<file path="src/rtl/fetch_ctrl.sv">
// -----------------------------------------------------------------------------
// fetch_ctrl
// Sequencing controller for the instruction-fetch PC and the instruction-memory
// request. It generates ice/iaddr: a boot delay after reset, sequential PC+4,
// branch/jump redirect with MIPS delay-slot semantics, and exception flush
// redirect. It also handles hazard stalls and instruction-memory wait states,
// and feeds the IF/ID register through pc/inst_valid_o.
//
// Optional feature macro: FETCH_ALIGN_CHECK_EN
//   defined   : adds adel_o. A misaligned branch target is ignored, so fetch
//               stays sequential, and adel_o pulses for one cycle.
//   undefined : no adel_o. Target bits [1:0] are forced to zero on iaddr.
//
// Ports:
//   cpu_clk_50M   in   1   clock, rising edge
//   cpu_rst_n     in   1   asynchronous active-low reset
//   stall_i       in   1   hazard unit: hold fetch
//   br_taken_i    in   1   branch/jump taken (one-cycle pulse)
//   br_target_i   in  32   branch/jump target
//   flush_i       in   1   exception flush (one-cycle pulse)
//   flush_pc_i    in  32   exception handler address
//   imem_ready_i  in   1   memory accepts the request presented this cycle
//   ice           out  1   instruction memory request valid
//   iaddr         out 32   instruction memory address
//   pc            out 32   address of the instruction flagged by inst_valid_o
//   inst_valid_o  out  1   instruction accepted last cycle is live
//   adel_o        out  1   misaligned redirect (FETCH_ALIGN_CHECK_EN only)
// -----------------------------------------------------------------------------
module fetch_ctrl #(
  parameter logic [31:0] PC_INIT     = 32'h0000_0000,
  parameter int unsigned RESET_DELAY = 1
) (
  input  logic        cpu_clk_50M,
  input  logic        cpu_rst_n,
  input  logic        stall_i,
  input  logic        br_taken_i,
  input  logic [31:0] br_target_i,
  input  logic        flush_i,
  input  logic [31:0] flush_pc_i,
  input  logic        imem_ready_i,
  output logic        ice,
  output logic [31:0] iaddr,
  output logic [31:0] pc,
  output logic        inst_valid_o
`ifdef FETCH_ALIGN_CHECK_EN
  ,
  output logic        adel_o
`endif
);

  typedef enum logic [1:0] {
    S_BOOT,
    S_FETCH,
    S_WAIT,
    S_STALL
  } state_t;

  state_t      state;
  logic [3:0]  boot_cnt;

  // Redirect that arrived while no request was being accepted.
  logic        pend_valid;
  logic        pend_flush;
  logic [31:0] pend_addr;

  logic        br_ok;
  logic [31:0] br_addr;
  logic [31:0] flush_addr;
  logic        redir_valid;
  logic [31:0] redir_addr;
  logic        pend_valid_n;
  logic        pend_flush_n;
  logic [31:0] pend_addr_n;
  logic        squash;
  logic [31:0] seq_addr;

`ifdef FETCH_ALIGN_CHECK_EN
  logic        br_misaligned;

  // A misaligned branch target is dropped. The exception handler address is
  // trusted as given.
  always_comb begin
    br_misaligned = br_taken_i && (br_target_i[1:0] != 2'b00);
    br_ok         = br_taken_i && !br_misaligned;
    br_addr       = br_target_i;
    flush_addr    = flush_pc_i;
  end
`else
  // Without the check, targets are taken as given but forced word-aligned.
  always_comb begin
    br_ok      = br_taken_i;
    br_addr    = br_target_i & 32'hFFFF_FFFC;
    flush_addr = flush_pc_i & 32'hFFFF_FFFC;
  end
`endif

  // Resolve which redirect, if any, replaces the sequential address.
  // Priority: a live flush, then a pending flush, then a live branch, then a
  // pending branch. A branch must never override an outstanding flush.
  always_comb begin
    redir_valid = 1'b0;
    redir_addr  = iaddr;
    if (flush_i) begin
      redir_valid = 1'b1;
      redir_addr  = flush_addr;
    end else if (pend_valid && pend_flush) begin
      redir_valid = 1'b1;
      redir_addr  = pend_addr;
    end else if (br_ok) begin
      redir_valid = 1'b1;
      redir_addr  = br_addr;
    end else if (pend_valid) begin
      redir_valid = 1'b1;
      redir_addr  = pend_addr;
    end
  end

  // Next value of the pending register when no request is accepted this edge.
  // A flush overwrites a pending branch, but a branch never replaces a flush.
  always_comb begin
    pend_valid_n = pend_valid;
    pend_flush_n = pend_flush;
    pend_addr_n  = pend_addr;
    if (flush_i) begin
      pend_valid_n = 1'b1;
      pend_flush_n = 1'b1;
      pend_addr_n  = flush_addr;
    end else if (br_ok && !(pend_valid && pend_flush)) begin
      pend_valid_n = 1'b1;
      pend_flush_n = 1'b0;
      pend_addr_n  = br_addr;
    end
  end

  // The instruction accepted alongside a flush, or while one is pending,
  // belongs to the abandoned stream.
  assign squash   = flush_i || (pend_valid && pend_flush);
  assign seq_addr = iaddr + 32'd4;

  // Main sequencer. It registers ice/iaddr toward memory and pc/inst_valid_o
  // toward IF/ID. ice is high only in FETCH and WAIT, so acceptance can only
  // happen in those states.
  always_ff @(posedge cpu_clk_50M or negedge cpu_rst_n) begin
    if (!cpu_rst_n) begin
      state        <= S_BOOT;
      boot_cnt     <= 4'd0;
      ice          <= 1'b0;
      iaddr        <= PC_INIT;
      pc           <= PC_INIT;
      inst_valid_o <= 1'b0;
      pend_valid   <= 1'b0;
      pend_flush   <= 1'b0;
      pend_addr    <= 32'd0;
`ifdef FETCH_ALIGN_CHECK_EN
      adel_o       <= 1'b0;
`endif
    end else begin
      inst_valid_o <= 1'b0;
`ifdef FETCH_ALIGN_CHECK_EN
      adel_o       <= (state != S_BOOT) && br_misaligned;
`endif
      case (state)
        S_BOOT: begin
          if (boot_cnt == 4'(RESET_DELAY - 1)) begin
            state <= S_FETCH;
            ice   <= 1'b1;
            iaddr <= PC_INIT;
          end else begin
            boot_cnt <= boot_cnt + 4'd1;
          end
        end

        S_FETCH, S_WAIT: begin
          if (imem_ready_i) begin
            iaddr      <= redir_valid ? redir_addr : seq_addr;
            pend_valid <= 1'b0;
            pend_flush <= 1'b0;
            if (!squash) begin
              inst_valid_o <= 1'b1;
              pc           <= iaddr;
            end
            // A stall seen during a wait only bites once the request is done.
            if (stall_i) begin
              state <= S_STALL;
              ice   <= 1'b0;
            end else begin
              state <= S_FETCH;
            end
          end else begin
            // iaddr must stay stable until acceptance, so redirects are parked.
            pend_valid <= pend_valid_n;
            pend_flush <= pend_flush_n;
            pend_addr  <= pend_addr_n;
            if ((state == S_FETCH) && stall_i) begin
              state <= S_STALL;
              ice   <= 1'b0;
            end else begin
              state <= S_WAIT;
            end
          end
        end

        S_STALL: begin
          if (stall_i) begin
            pend_valid <= pend_valid_n;
            pend_flush <= pend_flush_n;
            pend_addr  <= pend_addr_n;
          end else begin
            // ice is low here, so a parked redirect can be applied directly
            // to the next request rather than waiting for an acceptance.
            state      <= S_FETCH;
            ice        <= 1'b1;
            pend_valid <= 1'b0;
            pend_flush <= 1'b0;
            if (redir_valid) begin
              iaddr <= redir_addr;
            end
          end
        end

        default: begin
          state <= S_BOOT;
          ice   <= 1'b0;
        end
      endcase
    end
  end

endmodule

</file>
<file path="config.mk">
export PLATFORM = asap7
export DESIGN_NAME = fetch_ctrl
export DESIGN_NICKNAME = d
export VERILOG_FILES = /design/src/rtl/fetch_ctrl.sv
export SDC_FILE = /design/constraint.sdc
export NUM_CORES = 1
export LEC_CHECK = 0
export ABC_CLOCK_PERIOD_IN_PS = 560
export BUFFER_PORTS_ARGS = -buffer_cell BUFx4_ASAP7_75t_R
export CORE_MARGIN = 1.2
export CORE_UTILIZATION = 58
export CORNER = WC
export CTS_CLUSTER_SIZE = 40
export DETAILED_ROUTE_END_ITERATION = 12
export PLACE_DENSITY_LB_ADDON = 0.2
export SYNTH_ARGS = -nofsm -noshare
export SYNTH_HDL_FRONTEND = slang
export SYNTH_SLANG_ARGS = --single-unit
</file>
<file path="constraint.sdc">
# times in ps, capacitances in fF
create_clock -name cpu_clk_50M -period 560 [get_ports cpu_clk_50M]
set_input_delay 84 -clock cpu_clk_50M [delete_from_list [all_inputs] [get_ports cpu_clk_50M]]
set_output_delay 84 -clock cpu_clk_50M [all_outputs]
set_load 2 [all_outputs]
</file>
==> impl_metrics.csv, run 1 <==
group,metric,value,unit
outcome,status,"completed",
route,wl_m2,773,um
layout,fin_area,121,sq um
layout,final_cell_mix,"BUFx4, INVx1, DFFASRHQNx1, TIEHIx1, NAND2x1",
timing,final.setup_skew,8.23,ps
yosys,ys_types,40,
die,dieArea,241,sq um
layout,syn_to_final_growth,21.1,%
critical_path,crit_start,"state[0]",
clock_network,cts_tree,"done",
critical_path,crit_family,"flip-flops",
die,placementRows,48,
place,dp_hpwl,1760,um
route,drcViolationCount,0,
place,dpl_cell_area,119,sq um
critical_path,reg2reg_slack,29,ps
critical_path,cp_max_fo,15,
timing,fin_setup_tns,0,ps
yosys,synth_top_cell_by_area,"DFFASRHQNx1",
place,finalWeightedCongestion,0.624,
clock_network,numClockSinks,104,
power_and_ir_drop,peakVddDrop,0.00216,V
die,io_pins,136,
timing,hold_viol_final,0,
timing,drv_slew,0,
timing,slew_headroom,0.469,
clock_network,cts-resized-gates,0,
route,wl_m4,331,um
timing,whs,23.3,ps
timing,fmax,1880,MHz
route,wl_m3,1090,um
layout,utilization,0.716,
timing,period_needed,531,ps
die,initial_core_util,0.591,
critical_path,worstSetupPathType,"flip-flop to flip-flop",
yosys,ys_seq_elements,104,
clock_network,clk_latency,101,ps
critical_path,cp-end-kind,"flip-flop",
clock_network,clock-root-buffer,"BUFx4",
global_routing,grt_pass1_wl,3640,um
critical_path,cpPeakStageDelay,163,ps
critical_path,reg2reg_to,"iaddr[24]",
yosys,synthTopCellsByArea,"DFFASRHQNx1, OA21x2, NAND2x1, AOI21x1, OA211x2",
critical_path,worst-path-stages,7,
layout,antenna_cells,0,
timing,worst_slew_pin_slew,170,ps
critical_path,cp_cell_sequence,"INVx1 -> AND2x2 -> OA31x2 -> NOR3x1 -> BUFx3 -> OA211x2 -> AOI21x1",
global_routing,grt_max_degree,66,
critical_path,cp.arrival,600,ps
layout,nNetsFinal,1035,
die,die_w,15.5,um
global_routing,grt-ovfl-total,0,
timing,fin_crit_sh,0.949,
power_and_ir_drop,leakage,1140,nW
timing,finalSetupViolCount,0,
critical_path,slowest_stage,"DFFASRHQNx1",
critical_path,cp-start-kind,"flip-flop",
route,vias,8028,
route,detail_route.wl_per_cell,2.13,um
clock_network,path_clk_slew,48,ps
layout,final_common_cell,"BUFx4",
route,final_antenna_net_count,0,
power_and_ir_drop,power_density,6940,nW/um^2
run,maxCapViolCount,0,
yosys,syn-cell-area,100,sq um
place,portBuffers,131,
route,drtPass1Iterations,4,
hold_path,hold_path.class,"input pin to asynchronous set/reset pin",
global_routing,grt_pass1_vias,7151,
timing,rsz0062_at_grt,"false",
critical_path,critPathRequiredTime,629,ps
die,die_h,15.5,um
global_routing,grt_util_all_layers,0.114,
critical_path,reg2reg_depth,7,
layout,drive_above_1_share,0.388,
critical_path,critPathBufInv,2,
route,wl,2270,um
yosys,synth_top_area_share,0.394,
clock_network,cts_buffers,9,
route,viasPerCell,7.53,
clock_network,clk_path_buf_depth,2,
yosys,yosys_warnings,1,
route,drt_iter0_drc,235,
yosys,synthCells,742,
yosys,ys_seq_area_frac,0.394,
critical_path,crit_path_end,"iaddr[24]",
critical_path,worstReg2RegStart,"state[0]",
yosys,avgSynthCellArea,0.135,sq um
clock_network,cts_max_level,3,
die,core,169,sq um
==> synth_stat cells <==
cell,number
INVx1,105
DFFASRHQNx1,104
NAND2x1,74
OA21x2,67
BUFx2,57
AOI21x1,47
OA211x2,43
AND2x2,26
AO21x1,24
OR3x1,24
AO221x1,22
OAI21x1,19
AO32x1,16
XNOR2x2,14
OR2x2,13
OR4x1,12
AND3x1,8
BUFx3,7
NOR2x1,7
AOI211x1,5
OR4x2,5
XNOR2x1,5
AOI22x1,4
BUFx6f,4
OA22x2,4
AND4x1,3
AO22x1,3
NOR3x1,3
XOR2x2,3
OA222x2,2
OA31x2,2
OR5x1,2
AND5x1,1
AO221x2,1
AOI221x1,1
BUFx4f,1
MAJx2,1
OAI22x1,1
OR5x2,1
TIEHIx1,1
==> worst register-to-register path: cells and delay by family (launching register included) <==
kind | cells | stage delay [ps]
AOI/OAI and AO/OA | 3 | 150
buffers and inverters | 2 | 93
DFF | 1 | 163
and+or+nand+nor | 2 | 94
==> logic make-up after synthesis <==
logic type | Yosys count | synth area share
AOI/OAI and AO/OA | 261 | 0.304
and+or+nand+nor | 179 | 0.164
buffers and inverters | 174 | 0.101
DFF | 104 | 0.394
xor gates and xnor gates | 22 | 0.0360
adders and majority gates | 1 | 0.00131
other | 1 | 0.000437
==> worst min-delay path by stage <==
stage	startpoint	endpoint	slack, ps	cells after the start
after floorplan	cpu_rst_n	boot_cnt[0]	56	0
after global placement	pend_addr[20]	pend_addr[20]	81	1
after detailed placement	pend_addr[15]	pend_addr[15]	83	1
after CTS	cpu_rst_n	pc[16]	0.6	1
after global routing	cpu_rst_n	pc[16]	20	2
final	cpu_rst_n	pc[16]	23	2
==> metrics by stage <==
step	std cells	setup WS [ps]	total power, mW
after floorplan	845	28.4	0.613
after global routing	1066	13.8	0.873
after global placement	1049	24.6	0.746
after detailed placement	1049	20.2	0.754
final	1066	28.6	0.841
after CTS	1065	33.0	0.843
==> final cells by class <==
cell class                 instances  area, sq um
multi-input combinational        463         50.6
timing repair buffer             178         17.2
tie                              104         4.55
sequential                       104         39.4
tap                               96         2.80
clock inverter                     6         1.06
fill                             909         48.1
inverter                         105         4.59
clock buffer                      10        0.991
==> repair_timing <==
action	4_1_cts	5_1_grt
hold buffers	0	1
hold endpoints to repair	0	2
setup buffers	0	0
endpoints found under the setup margin	0	0
==> state kept, by name, indices dropped and copies added, names as in the netlist <==
signal / flops
iaddr: 32
inst_valid_o: 1
boot_cnt: 4
ice: 1
pend_addr: 30
pc: 32
pend_flush: 1
state: 2
pend_valid: 1
==> per-layer routing <==
metal,part of all wire,up-vias,track usage
M7,0,-,0
M6,0.00088,0,0
M5,0.035,2,0.0319
M4,0.15,96,0.0300
M3,0.48,740,0.224
M2,0.34,4303,0.275
M1,-,2887,-
==> where the power goes <==
group,switching (mW),internal (mW)
registers,0.0438,0.262
clock network,0.0624,0.0303
logic,0.215,0.226
(Power assumes the default switching activity.)
==> run 2: changes to the inputs <==
- CELL_PAD_IN_SITES_DETAIL_PLACEMENT: default -> 1
- CELL_PAD_IN_SITES_GLOBAL_PLACEMENT: default -> 1
- CORE_UTILIZATION: 58 -> 45
==> run 2 against run 1 <==
Final area is 0.20% higher. Clock-buffer cell count did not move. Via count decreased by 0.54%. Register-to-register slack improved by 2 ps. Critical path depth fell by 1. Cell count up 0.94%. Total power up 1.1%.
==> impl_metrics.csv, run 2 (synthesized netlist as in run 1, its figures left out) <==
group,metric,value,unit
die,die_w,17.3,um
power_and_ir_drop,power_density,7000,nW/um^2
die,core,217,sq um
die,initial_core_util,0.462,
clock_network,clk_latency,100,ps
layout,ff_latch_area,39.4,sq um
layout,drive_above_1_share,0.386,
power_and_ir_drop,p_int,0.523,mW
clock_network,cts_max_level,3,
clock_network,numClockSinks,104,
global_routing,grt_util_all_layers,0.103,
timing,drv_slew,0,
timing,fin_crit_sh,0.946,
power_and_ir_drop,clock_power_share,0.114,
place,finalWeightedCongestion,0.560,
critical_path,crit_path_end,"iaddr[29]",
route,drtPass1Iterations,4,
hold_path,hold_path.class,"input pin to asynchronous set/reset pin",
critical_path,cp_max_fo,8,
run,maxCapViolCount,0,
power_and_ir_drop,p_sw_frac,0.384,
layout,nFillCells,1570,
critical_path,critPathRequiredTime,625,ps
clock_network,clk_path_buf_depth,2,
timing,fmax,1890,MHz
route,detail_route.wl_per_cell,2.38,um
clock_network,path_clk_slew,49,ps
place,dp_hpwl,1970,um
layout,multi_input_area,50.6,sq um
power_and_ir_drop,peakVddDrop,0.00232,V
global_routing,grt_pass1_vias,7554,
route,wl,2570,um
die,io_pins,136,
timing,slew_headroom,0.266,
place,portBuffers,131,
route,final_antenna_net_count,0,
timing,period_needed,530,ps
timing,final.setup_skew,8.50,ps
die,dieArea,300,sq um
layout,largest_registers,"iaddr: 32 flops, pc: 32 flops, pend_addr: 30 flops",
power_and_ir_drop,power.share.combinational,0.525,
critical_path,worstReg2RegStart,"iaddr[11]",
timing,fin_setup_tns,0,ps
route,drcViolationCount,0,
clock_network,cts_tree,"done",
power_and_ir_drop,power_frac_seq,0.361,
critical_path,reg2reg_depth,6,
layout,antenna_cells,0,
power_and_ir_drop,leakage,1140,nW
place,placed_cells,1060,
clock_network,cts-resized-gates,0,
timing,hold_viol_final,0,
clock_network,ctsHoldBuffers,0,
layout,final_common_cell,"BUFx4",
global_routing,grt-ovfl-total,0,
clock_network,clock-root-buffer,"BUFx4",
layout,syn_to_final_growth,21.4,%
layout,final_cell_mix,"BUFx4, INVx1, DFFASRHQNx1, TIEHIx1, NAND2x1",
layout,nNetsFinal,1033,
critical_path,cp.arrival,595,ps
timing,finalSetupViolCount,0,
critical_path,cp-start-kind,"flip-flop",
global_routing,grt_max_degree,60,
clock_network,post-cts-setup-buffers,0,
route,viasPerCell,7.42,
global_routing,grt_pass1_wl,4020,um
critical_path,reg2reg_slack,30,ps
critical_path,reg2reg_to,"iaddr[29]",
die,die_h,17.3,um
critical_path,crit_start,"iaddr[11]",
route,vias,7985,
die,placementRows,54,
timing,rsz0062_at_grt,"false",
clock_network,cts_buffers,9,
power_and_ir_drop,p_switching,0.326,mW
layout,layoutNonFillerInstCount,1076,
critical_path,worstSetupPathType,"flip-flop to flip-flop",
route,drt_iter0_drc,175,
critical_path,cp-end-kind,"flip-flop",
outcome,status,"completed",
timing,worst_slew_pin_slew,235,ps
==> run 2: cell types whose count changed in the layout (fill, tap and decap cells not counted) <==
cell | previous run | this run
INVx5 | 2 | 1
BUFx6f | 5 | 4
BUFx2 | 40 | 37
CKINVDCx5p33 | 0 | 1
BUFx5 | 1 | 2
CKINVDCx6p67 | 2 | 1
BUFx3 | 2 | 3
BUFx10 | 0 | 1
BUFx4 | 140 | 139
INVx4 | 1 | 2
==> run 2: per-layer routing <==
layer / up-vias / wire (um) / GRT usage
M2: 4496 / 995 / 0.251
M3: 527 / 1230 / 0.202
M1: 2882 / - / -
M6: 0 / 0 / 0
M5: 0 / 84 / 0.0276
M4: 80 / 260 / 0.0244
M7: - / 0 / 0
==> run 2: critical path: stages, from the launching register on <==
cell	delay, ps
DFFASRHQNx1	128
OR4x2	86
OR3x1	85
OR3x1	76
OR4x1	63
AO21x1	35
AOI22x1	21
==> run 2: final cells by class <==
| cell class | instances | area share |
|---|---|---|
| tap | 108 | 0.0259 |
| multi-input combinational | 463 | 0.416 |
| inverter | 105 | 0.0378 |
| tie | 104 | 0.0375 |
| clock buffer | 10 | 0.00924 |
| timing repair buffer | 176 | 0.140 |
| clock inverter | 6 | 0.00840 |
| sequential | 104 | 0.325 |
==> run 2: power groups by stage <==
stage,Sequential (mW),Clock (mW),Combinational (mW)
after detailed placement,0.312,0,0.448
after global placement,0.310,0,0.441
after global routing,0.311,0.104,0.469
after CTS,0.307,0.0984,0.449
after floorplan,0.304,0,0.309
final,0.307,0.0970,0.446
==> run 2: stage by stage <==
stage	setup WS, ps	utilization	instance area (sq um)	power (mW)	hold slack, ps
floorplan	28.4	-	105	0.613	55.8
global placement	15.1	0.551	119	0.751	81.2
detailed placement	9.18	0.551	119	0.760	81.9
CTS	35.2	0.561	121	0.854	4.61
global route	19.2	0.561	121	0.884	0.526
finish	30.4	0.561	121	0.850	2.02
==> run 2: worst min-delay path by stage <==
stage,start,end,slack [ps],cells after the start
final,cpu_rst_n,pc[15],2,1
after floorplan,cpu_rst_n,boot_cnt[0],56,0
after global routing,cpu_rst_n,iaddr[14],0.5,1
after detailed placement,pend_addr[30],pend_addr[30],82,1
after global placement,pend_addr[24],pend_addr[24],81,1
after CTS,cpu_rst_n,pc[15],5,1
==> run 3: changes to the inputs <==
- REMOVE_ABC_BUFFERS: default -> 1
==> run 3 against run 2 <==
Wire length grew 3.9%. Register-to-register slack worse by 5 ps. Sequential share of layout area grew 0.055 points. Fmax is 1.0% lower. Die area did not move. Combinational power grew 0.9%. Critical path type unchanged. Highest routed layer unchanged.
==> impl_metrics.csv, run 3 (synthesized netlist as in run 1, its figures left out) <==
group,metric,value,unit
power_and_ir_drop,power_density,7010,nW/um^2
timing,period_needed,535,ps
clock_network,cts_max_level,3,
layout,drive_above_1_share,0.390,
outcome,status,"completed",
clock_network,clock-root-buffer,"BUFx4",
global_routing,grt_pass1_vias,7898,
place,finalWeightedCongestion,0.580,
place,pre_cts_ws,1.58,ps
timing,rsz0062_at_grt,"false",
timing,hold_viol_final,0,
clock_network,post-cts-setup-buffers,0,
timing,finalSetupViolCount,0,
global_routing,grt_util_all_layers,0.106,
timing,slew_headroom,0.248,
die,initial_core_util,0.462,
critical_path,critPathRequiredTime,628,ps
die,dieArea,300,sq um
place,portBuffers,131,
route,viasPerCell,7.66,
critical_path,reg2reg_depth,5,
clock_network,clk_path_buf_depth,2,
critical_path,worstReg2RegStart,"pend_valid",
critical_path,worstSetupPathType,"flip-flop to flip-flop",
die,die_w,17.3,um
critical_path,cp-start-kind,"flip-flop",
route,detail_route.wl_per_cell,2.46,um
clock_network,numClockSinks,104,
layout,antenna_cells,0,
route,drt_iter0_drc,264,
run,maxCapViolCount,0,
global_routing,grt_max_degree,74,
timing,setup_slack,25.1,ps
die,io_pins,136,
layout,final_cell_mix,"BUFx4, INVx1, DFFASRHQNx1, TIEHIx1, NAND2x1",
clock_network,clk_latency,99,ps
critical_path,cp-end-kind,"flip-flop",
layout,syn_to_final_growth,21.2,%
die,placementRows,54,
route,final_antenna_net_count,0,
timing,drv_slew,0,
critical_path,reg2reg_to,"pend_addr[2]",
clock_network,ctsHoldBuffers,0,
layout,nFillCells,1551,
timing,fin_crit_sh,0.955,
timing,worst_slew_pin_slew,241,ps
hold_path,hold_path.class,"input pin to asynchronous set/reset pin",
timing,fmax,1870,MHz
power_and_ir_drop,finalPower,0.850,mW
clock_network,path_clk_slew,46,ps
die,core,217,sq um
route,drcViolationCount,0,
route,wl,2670,um
layout,largest_registers,"iaddr: 32 flops, pc: 32 flops, pend_addr: 30 flops",
route,vias,8283,
route,wl_m3,1360,um
critical_path,cp_max_fo,19,
place,dp_hpwl,1920,um
layout,multi_input_area,50.7,sq um
global_routing,grt-ovfl-total,0,
critical_path,cp.arrival,603,ps
layout,ff_latch_area,39.4,sq um
route,drtPass1Iterations,4,
clock_network,cts_buffers,9,
clock_network,cts-resized-gates,0,
global_routing,grt_pass1_wl,4130,um
timing,final.setup_skew,7.83,ps
route,wl_m2,925,um
route,wl_m4,278,um
clock_network,cts_tree,"done",
critical_path,reg2reg_slack,25,ps
layout,final_common_cell,"BUFx4",
power_and_ir_drop,leakage,1140,nW
die,die_h,17.3,um
power_and_ir_drop,peakVddDrop,0.00220,V
layout,nNetsFinal,1039,
==> run 3: worst max-delay path, cell delays in order, from the launching register on <==
cell and delay (ps):
DFFASRHQNx1 134, OR2x2 85, AND2x2 89, OA21x2 91, OA211x2 80, AOI21x1 20
==> run 3: metrics by stage <==
step / instance area (sq um) / hold slack, ps / TNS (ps) / cells / util
2_1_floorplan: 99.1 / 55.8 / -6914 / 776 / -
3_3_place_gp: 119 / 81.6 / 0 / 1065 / 0.552
3_5_place_dp: 119 / 81.8 / 0 / 1065 / 0.552
4_1_cts: 121 / 18.4 / 0 / 1082 / 0.560
5_1_grt: 121 / 16.1 / 0 / 1082 / 0.560
6_report: 121 / 13.0 / 0 / 1082 / 0.560
==> run 3: worst max path at each step <==
stage,startpoint,endpoint,cells after the start
after detailed placement,pend_valid,pend_addr[5],5
after global placement,pend_valid,pend_addr[2],5
after CTS,pend_valid,pend_addr[2],5
after global routing,pend_valid,pend_addr[2],5
after floorplan,state[0],pc[0],3
final,pend_valid,pend_addr[2],5
==> run 3: area by class of cell <==
cell class                      instances  share of cell area
Clock buffer                           14              0.0125
Clock inverter                          2             0.00120
Inverter                              105              0.0379
Multi-Input combinational cell        464               0.418
Sequential cell                       104               0.325
Tap cell                              108              0.0260
Tie cell                              104              0.0375
Timing Repair Buffer                  181               0.142
==> run 3: power by group <==
| group | leakage, nW | switching (mW) | internal (mW) |
|---|---|---|---|
| registers | 261 | 0.0423 | 0.262 |
| clock network | 27.3 | 0.0573 | 0.0385 |
| logic | 855 | 0.223 | 0.227 |
==> run 3: layer usage <==
layer,share of wire,global-route usage
M7,0,0
M4,0.10,0.0212
M3,0.51,0.228
M2,0.35,0.239
M6,0,0
M5,0.037,0.0292
